## config.mk

```make
export PLATFORM = asap7
export DESIGN_NAME = pwm_gen_multi
export DESIGN_NICKNAME = d
export VERILOG_FILES = /design/src/rtl/pwm_gen_pkg.sv /design/src/rtl/pwm_timebase.sv /design/src/rtl/pwm_gen_multi.sv
export SDC_FILE = /design/constraint.sdc
export NUM_CORES = 1
export LEC_CHECK = 0
export BUFFER_PORTS_ARGS = -buffer_cell BUFx2_ASAP7_75t_R
export CAP_MARGIN = 20
export CORE_MARGIN = 0.5
export CORE_UTILIZATION = 50
export CORNER = BC
export DETAILED_ROUTE_END_ITERATION = 6
export HOLD_SLACK_MARGIN = 2.0
export PLACE_DENSITY = 0.82
export SYNTH_ARGS = -nofsm -noshare
export SYNTH_HDL_FRONTEND = slang
export SYNTH_SLANG_ARGS = --single-unit
```

## constraint.sdc

```tcl
# times in ps, capacitances in fF
create_clock -name pwm_clk -period 220 [get_ports pwm_clk]
set_input_delay 22 -clock pwm_clk [delete_from_list [all_inputs] [get_ports pwm_clk]]
set_output_delay 22 -clock pwm_clk [all_outputs]
set_load 5 [all_outputs]
```

## src/rtl/pwm_gen_pkg.sv

```systemverilog
// rtl/pwm_gen_pkg.sv - shared types, defaults and helpers for the multi-channel PWM generator
//
// Purpose: mode/direction encodings, default parameter values and the
// channel slice offset used to index the packed per-channel duty bus.
// Ports: none (package).

package pwm_gen_pkg;

    typedef enum logic {
        PWM_EDGE   = 1'b0,
        PWM_CENTER = 1'b1
    } pwm_mode_e;

    typedef enum logic {
        DIR_UP   = 1'b0,
        DIR_DOWN = 1'b1
    } pwm_dir_e;

    localparam int DEF_NUM_CH = 4;
    localparam int DEF_CNT_W  = 8;
    localparam int DEF_DIV_W  = 8;

    // Duty fields are CNT_W+1 bits wide so a compare value of period+1
    // (100% duty) is representable.
    function automatic int ch_offset(input int k, input int cnt_w);
        return k * (cnt_w + 1);
    endfunction

endpackage

```

## src/rtl/pwm_timebase.sv

```systemverilog
// rtl/pwm_timebase.sv - shared prescaler, up/down period counter and period boundary generation
//
// Purpose: produces the count value all channels compare against, the
// combinational boundary strobe used to apply shadow config, and a
// registered period_tick aligned with the first output of each period.
// Ports:
//   clk, rst        clock, synchronous active-high reset
//   enable          run when 1; counters held at 0 when 0
//   prescale        one count tick every prescale+1 clocks
//   period          counter top value
//   center          0 = edge-aligned, 1 = center-aligned
//   apply           shadow config is being applied this cycle (forces dir up)
//   cnt             current count
//   boundary        high on the tick that ends a period
//   period_tick     boundary delayed to line up with the registered outputs

module pwm_timebase
    import pwm_gen_pkg::*;
#(
    parameter int CNT_W = DEF_CNT_W,
    parameter int DIV_W = DEF_DIV_W
) (
    input  logic             clk,
    input  logic             rst,
    input  logic             enable,
    input  logic [DIV_W-1:0] prescale,
    input  logic [CNT_W-1:0] period,
    input  logic             center,
    input  logic             apply,
    output logic [CNT_W-1:0] cnt,
    output logic             boundary,
    output logic             period_tick
);

    logic [DIV_W-1:0] presc_cnt;
    pwm_dir_e         dir;
    logic             tick;
    logic             bnd_q;

    // >= rather than == so a freshly applied smaller prescale or period can
    // never leave the counters stranded above their new limit.
    assign tick = enable && (presc_cnt >= prescale);

    always_comb begin
        boundary = 1'b0;
        if (tick) begin
            if (period == '0) begin
                boundary = 1'b1;
            end else if (center == PWM_CENTER) begin
                boundary = (dir == DIR_DOWN) && (cnt == '0);
            end else begin
                boundary = (cnt >= period);
            end
        end
    end

    always_ff @(posedge clk) begin
        if (rst) begin
            presc_cnt   <= '0;
            cnt         <= '0;
            dir         <= DIR_UP;
            bnd_q       <= 1'b0;
            period_tick <= 1'b0;
        end else if (!enable) begin
            presc_cnt   <= '0;
            cnt         <= '0;
            dir         <= DIR_UP;
            bnd_q       <= 1'b0;
            period_tick <= 1'b0;
        end else begin
            // Two stages: cnt is one clock behind boundary, pwm_out one
            // clock behind cnt, so period_tick needs two.
            bnd_q       <= boundary;
            period_tick <= bnd_q;
            if (tick) begin
                presc_cnt <= '0;
                if (period == '0) begin
                    cnt <= '0;
                    dir <= DIR_UP;
                end else if (center == PWM_CENTER) begin
                    if (dir == DIR_UP) begin
                        if (cnt >= period) begin
                            dir <= DIR_DOWN;
                            cnt <= cnt - 1'b1;
                        end else begin
                            cnt <= cnt + 1'b1;
                        end
                    end else begin
                        if (cnt == '0) begin
                            dir <= DIR_UP;
                            cnt <= cnt + 1'b1;
                        end else begin
                            cnt <= cnt - 1'b1;
                        end
                    end
                end else begin
                    cnt <= (cnt >= period) ? '0 : cnt + 1'b1;
                    dir <= DIR_UP;
                end
                // A mode change lands here; always restart center counting upward.
                if (apply) begin
                    dir <= DIR_UP;
                end
            end else begin
                presc_cnt <= presc_cnt + 1'b1;
            end
        end
    end

endmodule

```

## src/rtl/pwm_gen_multi.sv

```systemverilog
// rtl/pwm_gen_multi.sv - multi-channel PWM generator with shadowed configuration
//
// Purpose: N PWM channels sharing one time base; configuration is captured
// into shadow registers by cfg_load and copied to the active set at a
// period boundary (or immediately while disabled).
// Ports:
//   pwm_clk, rst     clock, synchronous active-high reset
//   enable           run when 1; outputs idle at polarity level when 0
//   cfg_load         one-cycle pulse capturing all cfg_* into the shadow
//   cfg_prescale     prescaler compare
//   cfg_period       counter top value
//   cfg_center       0 = edge-aligned, 1 = center-aligned
//   cfg_duty         per-channel compare, channel k at [k*(CNT_W+1) +: CNT_W+1]
//   cfg_pol          per-channel output inversion
//   cfg_pending      shadow holds values not yet applied
//   period_tick      one-cycle pulse with the first output of each period
//   pwm_out          registered PWM outputs

module pwm_gen_multi
    import pwm_gen_pkg::*;
#(
    parameter int NUM_CH = DEF_NUM_CH,
    parameter int CNT_W  = DEF_CNT_W,
    parameter int DIV_W  = DEF_DIV_W
) (
    input  logic                      pwm_clk,
    input  logic                      rst,
    input  logic                      enable,
    input  logic                      cfg_load,
    input  logic [DIV_W-1:0]          cfg_prescale,
    input  logic [CNT_W-1:0]          cfg_period,
    input  logic                      cfg_center,
    input  logic [NUM_CH*(CNT_W+1)-1:0] cfg_duty,
    input  logic [NUM_CH-1:0]         cfg_pol,
    output logic                      cfg_pending,
    output logic                      period_tick,
    output logic [NUM_CH-1:0]         pwm_out
);

    localparam int DUTY_W = CNT_W + 1;

    logic [DIV_W-1:0]           sh_prescale,  act_prescale;
    logic [CNT_W-1:0]           sh_period,    act_period;
    logic                       sh_center,    act_center;
    logic [NUM_CH*DUTY_W-1:0]   sh_duty,      act_duty;
    logic [NUM_CH-1:0]          sh_pol,       act_pol;

    logic [CNT_W-1:0]  cnt;
    logic              boundary;
    logic              apply;
    logic              bypass;
    logic [NUM_CH-1:0] raw;

    // boundary is never asserted while disabled, so the disabled path
    // applies any pending shadow every cycle.
    assign apply  = cfg_pending && (boundary || !enable);
    // While disabled there is no period to protect: a load goes straight
    // to the active set as well as the shadow.
    assign bypass = cfg_load && !enable;

    pwm_timebase #(
        .CNT_W (CNT_W),
        .DIV_W (DIV_W)
    ) u_timebase (
        .clk         (pwm_clk),
        .rst         (rst),
        .enable      (enable),
        .prescale    (act_prescale),
        .period      (act_period),
        .center      (act_center),
        .apply       (apply),
        .cnt         (cnt),
        .boundary    (boundary),
        .period_tick (period_tick)
    );

    always_ff @(posedge pwm_clk) begin
        if (rst) begin
            sh_prescale  <= '0;
            sh_period    <= '0;
            sh_center    <= 1'b0;
            sh_duty      <= '0;
            sh_pol       <= '0;
            act_prescale <= '0;
            act_period   <= '0;
            act_center   <= 1'b0;
            act_duty     <= '0;
            act_pol      <= '0;
            cfg_pending  <= 1'b0;
        end else begin
            if (bypass) begin
                act_prescale <= cfg_prescale;
                act_period   <= cfg_period;
                act_center   <= cfg_center;
                act_duty     <= cfg_duty;
                act_pol      <= cfg_pol;
            end else if (apply) begin
                act_prescale <= sh_prescale;
                act_period   <= sh_period;
                act_center   <= sh_center;
                act_duty     <= sh_duty;
                act_pol      <= sh_pol;
            end

            // A load on the boundary cycle: old shadow goes active above,
            // new values wait here for the next boundary.
            if (cfg_load) begin
                sh_prescale <= cfg_prescale;
                sh_period   <= cfg_period;
                sh_center   <= cfg_center;
                sh_duty     <= cfg_duty;
                sh_pol      <= cfg_pol;
                cfg_pending <= enable;
            end else if (apply) begin
                cfg_pending <= 1'b0;
            end
        end
    end

    for (genvar k = 0; k < NUM_CH; k++) begin : g_ch
        logic [DUTY_W-1:0] duty_k;
        assign duty_k = act_duty[ch_offset(k, CNT_W) +: DUTY_W];
        // Zero-extended compare: duty 0 never fires, duty > period always does.
        assign raw[k] = ({1'b0, cnt} < duty_k);
    end

    always_ff @(posedge pwm_clk) begin
        if (rst) begin
            pwm_out <= '0;
        end else if (!enable) begin
            pwm_out <= act_pol;
        end else begin
            pwm_out <= raw ^ act_pol;
        end
    end

endmodule

```

==> metrics.txt, run 1 <==
run status=finished with violations; failing checks=negative setup slack; WL per Instance=about 1.9 µm; crit path launch type=flop; nets@finish=~1,100; post-synth top area share=37.6%; Hold Path Class=in2reg; global route total overflow=0; r2r setup slk=-29 ps; reg2reg start=u_timebase.cnt[2]; Clock Skew=between 3 and 4 ps; GRT Resource Usage Total=roughly 11%; PnR worst setup slack=-29.1 ps; Hold Crit Start=cfg_duty[29]; Final Max Slew Viols=0; sequential fraction of the synthesis area=37.6%; diode count=0; RR Endpoint=act_duty[31]; largest net degree at the start of global routing=about 120; final hold viol count=0; WHS=3.44 ps; 1st-pass router iterations=5; clk root buf=BUFx4; crit-path most repeated cell=AND3x4; share of cells above drive strength 1=between 40% and 50%; H-tree depth=4; first-pass GRT wire length=around 3.6 mm; post-synth top area cell=DFFHQNx1; worst-margin pin slew=285 ps; Worst-path clk slew=14 ps; row count=54; initial drt markers=~190; Buf/Inv on CP=2; Core Region=213 µm²; cell family with most CP delay=simple AND/OR/NAND/NOR gates; dpl hpwl=approximately 1.4 mm; Synth Instances=793; synthesis-stage register bit count=approximately 140; syn avg cell area=between 0.1 and 0.15 µm²; chip height=15.6 µm; WHS Path Cells=4; # DRC=0; synth top area cells=DFFHQNx1, AO221x1, OA211x2, AOI21x1, NAND2x1; setup tns final=-1570 ps; post-route ant nets=0; Slew headroom=10.9%; peak supply drop=~9 mV; Mapped Area=around 110 µm²; Total Routed Length=roughly 2.2 mm; Leak=between 80 and 90 nW; global placement routability congestion=0.585; Layout area overhead=25.8%; Async SR Flop Fraction=0%; DR vias=between 8,000 and 9,000; PwrDens=around 21,000 mW/mm²; endpoints failing setup=67; Max Fclk=between 4000 and 5000 MHz; slowest stage delay, CP=slightly above 40 ps; RSZ-0062 raised after global routing=yes; worst-path fanout max=11; worst hold endpoint=sh_duty[29]; Max clock buf depth=2; CP Class=reg2reg; YS warnings=1; Top FF cell, synth=DFFHQNx1; CTS tree=done; num ports=67; critical-path cell list=AND3x4 > AND3x4 > AND3x4 > AND3x4 > NOR2x2 > AOI211x1 > BUFx6f > BUFx12f > OR3x1 > AOI21x1; most instantiated library cell after synthesis=DFFHQNx1; CTS buffer count=17; Crit path arrival time=296 ps; Vias/cell=about 7.4; synth cell count leaders=DFFHQNx1, NAND2x1, OR3x1; worst skew pair latency=between 60 and 70 ps; slowest CP cell=DFFHQNx1; Unique masters post-synth=37; maxcap violations=0; DP Worst Slack=-23.4 ps; Port Buffer Count=66; Tmin final=249 ps; Critical Path End Type=flop; Initial Util=50.3%; cells on worst reg2reg path=10; Critical Path RT=about 270 ps; DIE AREA=between 200 and 250 µm²; final worst path period share=113%; Critical Path Stages=10; clk sink count=~140; syn nets=between 800 and 900; vias in the first global route=7,694; Die Wd=~16 µm
## cells in the final DEF, fill, tap and decap left out, types with 8 or more instances in the layout
master / count
BUFx2: 194
DFFHQNx1: 137
NAND2x1: 77
OR3x1: 69
OA211x2: 68
AOI21x1: 67
NOR2x1: 63
BUFx3: 62
AO221x1: 61
INVx1: 50
BUFx10: 16
AND3x1: 15
BUFx6f: 14
AOI22x1: 11
XNOR2x2: 10
AO21x1: 10
OAI22x1: 8
## how the worst max path moves through the flow
stage,end,from,slack (ps)
CTS,act_period[2],u_timebase.cnt[2],-24
finish,act_duty[31],u_timebase.cnt[2],-29
global route,act_duty[30],u_timebase.cnt[2],-33
floorplan,act_period[6],u_timebase.cnt[1],-30
global placement,act_duty[19],u_timebase.cnt[2],-23
detailed placement,act_duty[19],u_timebase.cnt[2],-23
## registers in the layout, summed over array words and instances (netlist names)
name,flops
act_prescale,8
act_pol,4
u_timebase.bnd_q,1
u_timebase.cnt,8
pwm_out,4
sh_duty,36
sh_center,1
u_timebase.presc_cnt,8
sh_pol,4
act_center,1
sh_period,8
act_period,8
u_timebase.period_tick,1
act_duty,36
sh_prescale,8
cfg_pending,1
u_timebase.dir,1
## timing repair
action / CTS / global route
endpoints found under the setup margin: 70 / 70
endpoints found under the hold margin: 114 / 5
resized for setup: 28 / 14
cloned: 4 / 2
pin swaps: 18 / 17
hold buffers: 124 / 4
setup buffers: 6 / 5
## through the flow
step | instance area [µm²] | total power, mW | std cells | util, %
3_3_place_gp | 116 | 1.68 | 963 | 54.7
2_1_floorplan | 108 | 1.57 | 793 | -
3_5_place_dp | 116 | 1.68 | 963 | 54.7
6_report | 135 | 2.86 | 1137 | 63.3
4_1_cts | 133 | 2.84 | 1129 | 62.8
5_1_grt | 135 | 2.92 | 1137 | 63.3
## worst register-to-register path, delay by kind of cell, from the launching register on
kind	cells	stage delay, ps
buffers and inverters	2	45
DFF	1	41
AOI/OAI and AO/OA	2	25
and+or+nand+nor	6	122
## power breakdown
group	internal, mW	leakage (nW)	switching, mW
registers	1.03	22.4	0.0522
logic	0.363	57.3	0.308
clock network	0.660	5.57	0.449
## layout make-up
cell class	count	area (µm²)
fill	981	78.0
multi-input combinational	523	58.5
sequential	138	40.3
timing repair buffer	278	23.6
clock buffer	21	4.80
tap	108	3.15
inverter	58	2.73
clock inverter	11	1.55
## logic make-up after synthesis
family / after synthesis / synth area share (%)
XOR/XNOR: 15 / 2.25
buffers and inverters: 132 / 8.03
AND/OR/NAND/NOR: 244 / 20.3
flip-flops: 138 / 37.6
adder cells (fa/ha/maj): 2 / 0.245
AO/OA/AOI/OAI: 262 / 31.6
## per-layer routing
metal | wire, µm | track usage (%)
M7 | 0 | 0
M6 | 0 | 0
M5 | 50 | 2.54
M4 | 173 | 2.27
M3 | 1190 | 23.7
M2 | 775 | 24.6
No activity file was read; power rests on OpenSTA's default activity.
==> run 2: changes to the inputs <==
--- a/config.mk
+++ b/config.mk
@@ -5,14 +5,14 @@
 export SDC_FILE = /design/constraint.sdc
 export NUM_CORES = 1
 export LEC_CHECK = 0
-export BUFFER_PORTS_ARGS = -buffer_cell BUFx2_ASAP7_75t_R
 export CAP_MARGIN = 20
 export CORE_MARGIN = 0.5
 export CORE_UTILIZATION = 50
 export CORNER = BC
 export DETAILED_ROUTE_END_ITERATION = 6
+export DONT_BUFFER_PORTS = 1
 export HOLD_SLACK_MARGIN = 2.0
-export PLACE_DENSITY = 0.82
+export PLACE_DENSITY = 0.79
 export SYNTH_ARGS = -nofsm -noshare
 export SYNTH_HDL_FRONTEND = slang
 export SYNTH_SLANG_ARGS = --single-unit
==> metrics.txt, run 2 (synthesis gave the netlist of run 1 again) <==
run status=finished with violations (unchanged); failing checks=negative hold slack, negative setup slack (was negative setup slack); r2r setup slk=-37 ps (was -29 ps); vias in the first global route=8,075 (was 7,694); endpoints failing setup=65 (was 67); final hold viol count=57 (was 0); Final Cell Area=137 µm² (was 135 µm²); Worst-path clk slew=11 ps (was 14 ps); Final Max Slew Viols=0 (unchanged); maxcap violations=0 (unchanged); peak supply drop=9.21 mV (was 8.94 mV); Core Region=213 µm² (unchanged); GRT Resource Usage Total=11.6% (was 11.0%); Total Routed Length=2.45 mm (was 2.19 mm); Critical Path End Type=flop (unchanged); CTS tree=done (unchanged); worst-path fanout max=8 (was 11); num ports=67 (unchanged); area taken by flip-flops and latches=40.3 µm² (unchanged); setup tns final=-1971 ps (was -1570 ps); crit path launch type=flop (unchanged); Regs by FF count=act_duty: 36 flops, sh_duty: 36 flops (unchanged); clk root buf=BUFx4 (unchanged); Initial Util=50.3% (unchanged); Vias/cell=7.46 (was 7.41); Leak=86.9 nW (was 85.3 nW); H-tree depth=4 (unchanged); CTS buffer count=17 (unchanged); initial drt markers=244 (was 185); worst skew pair latency=63 ps (about the same); Die Wd=15.6 µm (unchanged); final worst path period share=117% (was 113%); Slew headroom=41.2% (was 10.9%); multi-input logic area=58.5 µm² (about the same); PwrDens=21,100 mW/mm² (was 21,300 mW/mm²); dpl hpwl=1.39 mm (was 1.42 mm); RSZ-0062 raised after global routing=yes (unchanged); CP Class=reg2reg (unchanged); # DRC=0 (unchanged); Max clock buf depth=2 (unchanged); Port Buffer Count=0 (was 66); WL per Instance=2.07 µm (was 1.92 µm); filler cell count=902 (was 981); DP Worst Slack=-30.4 ps (was -23.4 ps); Critical Path RT=269 ps (was 267 ps); post-route ant nets=0 (unchanged); Clock Skew=4.46 ps (was 3.94 ps); DP Area=112 µm² (was 116 µm²); share of cells above drive strength 1=45.1% (was 43.0%); row count=54 (unchanged); worst-margin pin slew=188 ps (was 285 ps); commonest non-fill, non-tap cell in the layout=BUFx2 (unchanged); diode count=0 (unchanged); Max Fclk=3890 MHz (was 4010 MHz); Crit path arrival time=307 ps (was 296 ps); DIE AREA=244 µm² (unchanged); nets@finish=1,121 (was 1,077); first-pass GRT wire length=3.70 mm (was 3.55 mm); largest net degree at the start of global routing=116 (unchanged); Hold Path Class=in2reg (unchanged); clk sink count=138 (unchanged); Power Total=2.89 mW (was 2.86 mW); global route total overflow=0 (unchanged); DR vias=8,808 (was 8,425); Layout area overhead=27.8% (was 25.8%); global placement routability congestion=0.592 (was 0.585); PnR worst setup slack=-37.3 ps (was -29.1 ps); most frequent cells in the layout=BUFx2, DFFHQNx1, NAND2x1 (unchanged); Tmin final=257 ps (was 249 ps); 1st-pass router iterations=4 (was 5); chip height=15.6 µm (unchanged); WHS=-41.5 ps (was 3.44 ps)
==> run 2: path summary, 6_finish.rpt <==
check	depth (start not counted)	start	end
worst min-delay path	1	rst	act_duty[10]
worst max-delay path	10	u_timebase.cnt[1]	act_pol[0]
worst max register to register	10	u_timebase.cnt[1]	act_pol[0]
worst min register to register	1	u_timebase.bnd_q	u_timebase.period_tick
==> run 2: stage by stage <==
stage | utilization, % | cells
after detailed placement | 52.7 | 903
final | 64.3 | 1181
after floorplan | - | 793
after global routing | 64.3 | 1181
after global placement | 52.7 | 903
after CTS | 62.4 | 1130
==> run 2: final cells by class <==
| cell class | instances | area share, % |
|---|---|---|
| clock buffers | 26 | 4.01 |
| clock inverters | 6 | 0.363 |
| inverters | 58 | 1.97 |
| multi-input cells | 523 | 42.8 |
| flip-flops and latches | 138 | 29.4 |
| well taps | 108 | 2.30 |
| repair buffers | 322 | 19.1 |
==> run 2: report_power, final <==
group	internal (mW)	leakage [nW]	switching (mW)
Combinational	0.372	58.8	0.308
Sequential	1.03	22.4	0.0525
Clock	0.715	5.61	0.411
Total	2.12	86.9	0.771
==> run 2: routing by layer <==
metal / wire [µm] / part of all wire (%) / up-vias / GRT usage [%]
M7: 2 / 0.082 / - / 0
M6: 0 / 0 / 2 / 0
M5: 73 / 3.0 / 2 / 3.02
M4: 256 / 10 / 93 / 2.50
M3: 1330 / 54 / 647 / 25.4
M2: 788 / 32 / 4661 / 25.0
M1: - / - / 3403 / -
==> run 2: timing repair <==
action / 4_1_cts / 5_1_grt
gates cloned: 0 / 3
setup buffers: 5 / 6
hold buffers: 190 / 43
resized for setup: 8 / 12
setup endpoints to repair: 75 / 71
endpoints found under the hold margin: 128 / 81
pin swaps: 29 / 12
==> run 2: critical path, cell delays in order (launching register included) <==
cell,delay (ps)
DFFHQNx1,44
BUFx3,18
OA211x2,21
OA22x2,19
MAJx2,20
OR3x1,27
AO211x2,24
BUFx3,17
BUFx6f,15
AO221x1,27
AOI21x1,10
